File: config.mk
export PLATFORM = ihp-sg13g2
export DESIGN_NAME = dac_i2s_tx
export DESIGN_NICKNAME = d
export VERILOG_FILES = /design/src/rtl/dac_i2s_tx.sv
export SDC_FILE = /design/constraint.sdc
export NUM_CORES = 1
export LEC_CHECK = 0
export BUFFER_PORTS_ARGS = -buffer_cell sg13g2_buf_2
export CAP_MARGIN = 10
export CORE_ASPECT_RATIO = 0.5
export CORE_UTILIZATION = 33
export CTS_BUF_LIST = sg13g2_buf_2 sg13g2_buf_4 sg13g2_buf_8
export CTS_CLUSTER_DIAMETER = 60
export DETAILED_ROUTE_END_ITERATION = 7
export PLACE_DENSITY = 0.58
export SLEW_MARGIN = 20
export SYNTH_ARGS = -nofsm -noshare
export SYNTH_HDL_FRONTEND = slang
export SYNTH_SLANG_ARGS = --single-unit
File: constraint.sdc
create_clock -name clk -period 1.5 [get_ports clk]
set_input_delay 0.075 -clock clk [delete_from_list [all_inputs] [get_ports clk]]
set_output_delay 0.075 -clock clk [all_outputs]
set_load 0.01 [all_outputs]
File: src/rtl/dac_i2s_tx.sv
// rtl/dac_i2s_tx.sv - I2S transmitter for a stereo DAC with a one-pair holding register.
// Defining DAC_I2S_UNDERRUN_CNT_EN adds the saturating underrun_cnt output.
module dac_i2s_tx #(
  parameter int BCK_DIV = 8,
  parameter int WORD_W  = 24
) (
  input  logic              clk,
  input  logic              rst_n,
  input  logic              enable,
  input  logic [WORD_W-1:0] in_left,
  input  logic [WORD_W-1:0] in_right,
  input  logic              in_valid,
  output logic              in_ready,
  output logic              dac_bck,
  output logic              dac_lrck,
  output logic              dac_adata,
  output logic              underrun,
  output logic              frame_start
`ifdef DAC_I2S_UNDERRUN_CNT_EN
  ,
  output logic [15:0]       underrun_cnt
`endif
);

  typedef enum logic {IDLE, RUN} state_t;

  localparam logic [7:0] DIV_LAST = 8'(BCK_DIV - 1);
  localparam logic [5:0] LAST_DATA_SLOT = 6'(WORD_W);

  state_t            state;
  logic [7:0]        div_cnt;
  logic [5:0]        bit_cnt;
  logic              hold_full;
  logic [WORD_W-1:0] hold_l;
  logic [WORD_W-1:0] hold_r;
  logic [WORD_W-1:0] shift_l;
  logic [WORD_W-1:0] shift_r;

  logic       div_hit;
  logic       bck_fall;
  logic       frame_load;
  logic       capture;
  logic       data_slot;
  logic [5:0] next_bit;

  assign in_ready   = ~hold_full;
  assign capture    = in_valid && ~hold_full;
  assign div_hit    = (div_cnt == DIV_LAST);
  assign bck_fall   = (state == RUN) && div_hit && dac_bck;
  assign frame_load = bck_fall && (bit_cnt == 6'd63);
  assign next_bit   = bit_cnt + 6'd1;
  // Slot 0 of each half is the I2S one-BCK delay; data occupies slots 1..WORD_W.
  assign data_slot  = (next_bit[4:0] != 5'd0) && ({1'b0, next_bit[4:0]} <= LAST_DATA_SLOT);

  always_ff @(posedge clk or negedge rst_n) begin
    if (!rst_n) begin
      state       <= IDLE;
      div_cnt     <= 8'd0;
      bit_cnt     <= 6'd63;
      dac_bck     <= 1'b0;
      dac_lrck    <= 1'b0;
      dac_adata   <= 1'b0;
      hold_full   <= 1'b0;
      hold_l      <= '0;
      hold_r      <= '0;
      shift_l     <= '0;
      shift_r     <= '0;
      underrun    <= 1'b0;
      frame_start <= 1'b0;
    end else begin
      underrun    <= 1'b0;
      frame_start <= 1'b0;

      // Capture is only possible with the holding register empty, so it never
      // collides with the frame-load clear below.
      if (capture) begin
        hold_l    <= in_left;
        hold_r    <= in_right;
        hold_full <= 1'b1;
      end

      case (state)
        IDLE: begin
          div_cnt   <= 8'd0;
          bit_cnt   <= 6'd63;
          dac_bck   <= 1'b0;
          dac_lrck  <= 1'b0;
          dac_adata <= 1'b0;
          if (enable) begin
            state <= RUN;
          end
        end

        RUN: begin
          if (div_hit) begin
            div_cnt <= 8'd0;
            dac_bck <= ~dac_bck;
          end else begin
            div_cnt <= div_cnt + 8'd1;
          end

          if (frame_load && !enable) begin
            // Stop on the frame boundary; the holding register survives for the next run.
            state     <= IDLE;
            div_cnt   <= 8'd0;
            bit_cnt   <= 6'd63;
            dac_bck   <= 1'b0;
            dac_lrck  <= 1'b0;
            dac_adata <= 1'b0;
            shift_l   <= '0;
            shift_r   <= '0;
          end else if (frame_load) begin
            bit_cnt     <= 6'd0;
            dac_lrck    <= 1'b0;
            dac_adata   <= 1'b0;
            frame_start <= 1'b1;
            if (hold_full) begin
              shift_l   <= hold_l;
              shift_r   <= hold_r;
              hold_full <= 1'b0;
            end else begin
              shift_l  <= '0;
              shift_r  <= '0;
              underrun <= 1'b1;
            end
          end else if (bck_fall) begin
            bit_cnt  <= next_bit;
            dac_lrck <= next_bit[5];
            if (!data_slot) begin
              dac_adata <= 1'b0;
            end else if (next_bit[5]) begin
              dac_adata <= shift_r[WORD_W-1];
              shift_r   <= {shift_r[WORD_W-2:0], 1'b0};
            end else begin
              dac_adata <= shift_l[WORD_W-1];
              shift_l   <= {shift_l[WORD_W-2:0], 1'b0};
            end
          end
        end

        default: state <= IDLE;
      endcase
    end
  end

`ifdef DAC_I2S_UNDERRUN_CNT_EN
  always_ff @(posedge clk or negedge rst_n) begin
    if (!rst_n) begin
      underrun_cnt <= 16'd0;
    end else if (underrun && (underrun_cnt != 16'hFFFF)) begin
      underrun_cnt <= underrun_cnt + 16'd1;
    end
  end
`endif

endmodule

# Yosys cells after proc, flatten, opt, wreduce, memory -nomap -nowiden
# Index checks and enable logic that the tools add are counted.
# classes
order_cmp,1
bitwise,3
muxes,47
eq_ne,5
n_reduce_logical,13
n_addsub,2
# op_table
cell,n
$mux 24,12
$mux 1,24
$mux 6,3
$mux 8,2
$pmux 8 s2,1
$pmux 6 s2,1
$reduce_bool 3->1,3
$add 8x1->8 const B,1
$eq 8x3->1 const B,1
$pmux 1 s2,4
$reduce_and 4->1,2
$add 6x1->6 const B,1
$eq 6x6->1 const B,1
$logic_and 1x1->1,6
$le 5x5->1 const B,1
$reduce_bool 5->1,1
$ne 4x1->1 const B,1
$ne 3x1->1 const B,1
$ne 3x2->1 const B,1
$not 1->1,3
$logic_not 1->1,1
# totals
in_bits,52
word_cells,84
out_inout_bits,6
ff_bits,117

# Depth between registers and ports, before layout
# logic_depth
word_depth,8
mapped_depth,8
depth_no_buf,4

# Worst setup path before layout
# OpenSTA, ideal clock, no wires.
# synth_timing
kind,reg2reg
from,register bit_cnt[0]
to,register shift_r[10]
period_less_slack_ns,1.176
required_ns,1.378
stages_incl_launch_ff,8
setup_slack_ns,0.324
n_path_buf,3
arrival_time_ns,1.054
setup_time_ns,0.122
path_cell_list,dfrbpq_1 > or3_1 > buf_2 > nor2_1 > buf_4 > buf_2 > mux2_1 > mux2_1
# synth_via
elab_chain_cells,5
elab_cells_between_ends,13
cone_classes,add/sub (1); order compare (1); eq/ne (1); mux (2); reduce/logical (8)
# synth_rtl
item,line,rtl
from (decl),32,logic [5:0] bit_cnt;
from (signal assigned),127,bit_cnt <= next_bit;
$add 6x1->6 / $eq 6x6->1 (equally long branches),"51, 50",
$le 5x5->1 (tied with other cells),53,"assign data_slot = (next_bit[4:0] != 5'd0) && ({1'b0, next_bit[4:0]} <= LAST_DATA_SLOT);"
$logic_and 1x1->1 (on tied branches),"53, 102",
$reduce_bool 3->1 (no source line),-,
$reduce_and 4->1 (no source line),-,
to (signal assigned),119,shift_r <= hold_r;
to (signal assigned),133,"shift_r <= {shift_r[WORD_W-2:0], 1'b0};"
to (decl),37,logic [WORD_W-1:0] shift_r;
# Several ways; a longest one is shown, not always the timed one.
# A chain may end at the register's enable or synchronous reset.

# Final worst setup path
# layout_timing
from,register div_cnt[4]
to,register shift_l[23]
# layout_via
elab_chain_cells,7
elab_cells_between_ends,11
cone_classes,eq/ne (2); mux (2); reduce/logical (7)
# layout_rtl
item,line,rtl
from (decl),31,logic [7:0] div_cnt;
from (signal assigned),99,div_cnt <= div_cnt + 8'd1;
$eq 8x3->1 *,48,assign div_hit = (div_cnt == DIV_LAST);
$logic_and 1x1->1 * (2 in a row),49,assign bck_fall = (state == RUN) && div_hit && dac_bck;
$logic_and 1x1->1,50,assign frame_load = bck_fall && (bit_cnt == 6'd63);
$logic_and 1x1->1,102,if (frame_load && !enable) begin
$ne 3x2->1 (no source line) / $reduce_bool 3->1 (equally long branches),-,
$reduce_and 4->1 (no source line),-,
to (signal assigned),118,shift_l <= hold_l;
to (signal assigned),136,"shift_l <= {shift_l[WORD_W-2:0], 1'b0};"
to (decl),36,logic [WORD_W-1:0] shift_l;
# Mark *: on every way between the ends. The rest lies on a longest branch, timed or not.

==> metrics.txt <==
Finish-stage setup viols 0; Final Slew Violations 0; Critical Path Fanout Max 8; crit-path cells nor4_2 -> nand4_1 -> a21o_1 -> buf_1 -> a22oi_1; largest cells by area after synthesis dfrbpq_1 57%, mux2_1 17%, and2_1 4.7%; # Taps 0; clk sinks 117; Worst setup SP type flop; vias in the first global route 4243; CP required 1660 ps; slowest stage delay, CP 240 ps; initial antenna violation count 0; area of the multi-input gates 0.00368 mm2; WL Metal2 9660 um; most numerous cell in the Yosys netlist dfrbpq_1; Yosys cell types 31; Port Buffers 57; Worst-path clk slew 20 ps; Routed Antenna Nets 0; DR vias 3802; Tcrit/Tclk final 0.890; final instance area 0.0126 mm2; drt pass-1 iters 4; register area 0.00573 mm2; sequential share of the synthesized area 0.574; setup repair bufs after CTS 0; Synth Cell Area 0.00998 mm2; Total Routed Length 16700 um; Placement Cell Area 0.0106 mm2; pin count of the biggest net entering global routing 17; dpl hpwl 11700 um; WL Metal3 6930 um; Die H 158 um; TritonCTS Buffers 49; total track usage 0.0516; non-filler instance count after layout 671; DRT iter0 DRCs 192; IO Pins 58; Die ar. 0.0444 mm2; setup_tns 0 ps; Critical Path Slowest Stage Cell nor4_2; unrepaired setup endpoints after global routing no; maximum VDD drop 25900 uV; # DRC 0; leakage dissipation 1160 nW; fin util 0.426; critical path type reg2reg; syn_area_per_cell 21.0 um2; global-route wire length before repair 27000 um; fin nets 714; CTS tree built; area growth from synthesis to layout 26.5%; Vias/cell 5.67; syn nets 528; Root Buffer buf_8; Core Area 0.0297 mm2; H-tree levels 5; Min-Delay Path Class in2async; top cells by count, synth 117 x dfrbpq_1, 95 x mux2_1, 52 x and2_1, 34 x o21ai_1, 28 x inv_1; Clock Latency Late Sink 300 ps; crit path capture type flop; Row Count 32; synth warn 1; failing checks fanout limit; Yosys top cell by area dfrbpq_1; max-fanout violation count 1; Longest Clk Path Bufs 3; n_diodes 0; Die X 281 um; Max-slew headroom 0.903; grt total ovfl 0; share of layout cells above drive strength 1 0.183; fillers 1786; Worst EP arrival 1490 ps; Final Wtd Congestion 0.452; Initial Utilization 0.337; worst slew pin tran 244 ps; WL Metal4 104 um; post-synthesis instance total 476; # Max-Cap Violations 0; Cell Pwr Density 717 mW/mm2; Final Hold Viols 0; wire per inst 24.9 um; Layout Skew 5.58 ps; min Tclk post-route 1330 ps; ys flop type dfrbpq_1; fmax 749 MHz; top-area cell type share of the netlist area 0.574; #FFs+latches synth 117; status complete, but fails checks; Placed Cells 562
kinds of logic after synthesis:
group           Yosys count  share of synthesized area
compound gates           66                     0.0659
xor+xnor                  8                     0.0116
buf+inv                  64                     0.0572
flops                   117                      0.574
mux                      95                      0.173
simple gates            126                      0.118
routing by layer:
metal | GRT usage | part of all wire
Metal2 | 0.135 | 0.58
Metal3 | 0.0789 | 0.42
Metal4 | 0 | 0.0062
Metal5 | 0 | 0
power by group:
part	internal, W	total, W	switching (W)
clock	0.00240	0.00348	0.00108
sequential	0.00477	0.00493	0.000160
combinational	0.000441	0.000646	0.000205
placed cells by master (no fill, tap or decap):
cell type        n
a21oi_1          4
o21ai_1         34
or3_2            1
or2_1            3
inv_1           39
mux2_1          95
nor4_2           1
buf_2           66
nand3_1          5
or2_2            1
and2_1          52
nand2_1          5
dlygate4sd3_1   49
xor2_1           4
a22oi_1         23
buf_8           52
nor3_1           4
nand2b_1        24
nor2b_1          1
nand2_2          1
and4_1           4
or3_1            3
a21o_1           5
and3_1           2
buf_1           53
xnor2_1          4
dfrbpq_1       117
nand2b_2         1
nor2_1          14
nand4_1          4
worst paths after layout:
path,endpoint,slack [ps],from,cells past startpoint
max in group asynchronous,hold_l[18],960,rst_n,3
min in group clk,hold_l[4],220,in_valid,4
min,div_cnt[4],140,rst_n,2
max,shift_l[23],170,div_cnt[4],5
min reg2reg,shift_l[6],300,shift_l[6],2
max reg2reg,shift_l[23],170,div_cnt[4],5
repair_timing:
action                                 4_1_cts  5_1_grt
endpoints found under the hold margin       49        0
resized for setup                            0        0
hold buffers                                49        0
flip-flops by register name (all words and copies together), names as in the netlist:
| register | flops |
|---|---|
| state | 1 |
| shift_l | 24 |
| shift_r | 24 |
| dac_bck | 1 |
| hold_full | 1 |
| bit_cnt | 6 |
| underrun | 1 |
| dac_lrck | 1 |
| div_cnt | 8 |
| frame_start | 1 |
| hold_r | 24 |
| dac_adata | 1 |
| hold_l | 24 |
critical path, delay by kind of cell (launching register included):
| kind | cells | cell delay (ps) |
|---|---|---|
| buffers and inverters | 1 | 170 |
| AOI/OAI and AO/OA | 2 | 360 |
| DFF | 1 | 210 |
| and+or+nand+nor | 2 | 460 |
stage by stage:
stage | hold WS, ps | total power, W | worst slack, ps
after CTS | 148 | 0.00912 | 170
after floorplan | 172 | 0.00530 | 324
after global routing | 150 | 0.00939 | 43.8
after global placement | 264 | 0.00553 | 204
final | 137 | 0.00906 | 165
after detailed placement | 265 | 0.00554 | 180
area by class of cell:
class,instances,area share
Sequential cell,117,0.454
Multi-Input combinational cell,295,0.291
Timing Repair Buffer,171,0.147
Clock buffer,49,0.0915
Inverter,28,0.0121
Clock inverter,11,0.00474
Power figures use the tool's default switching activity.
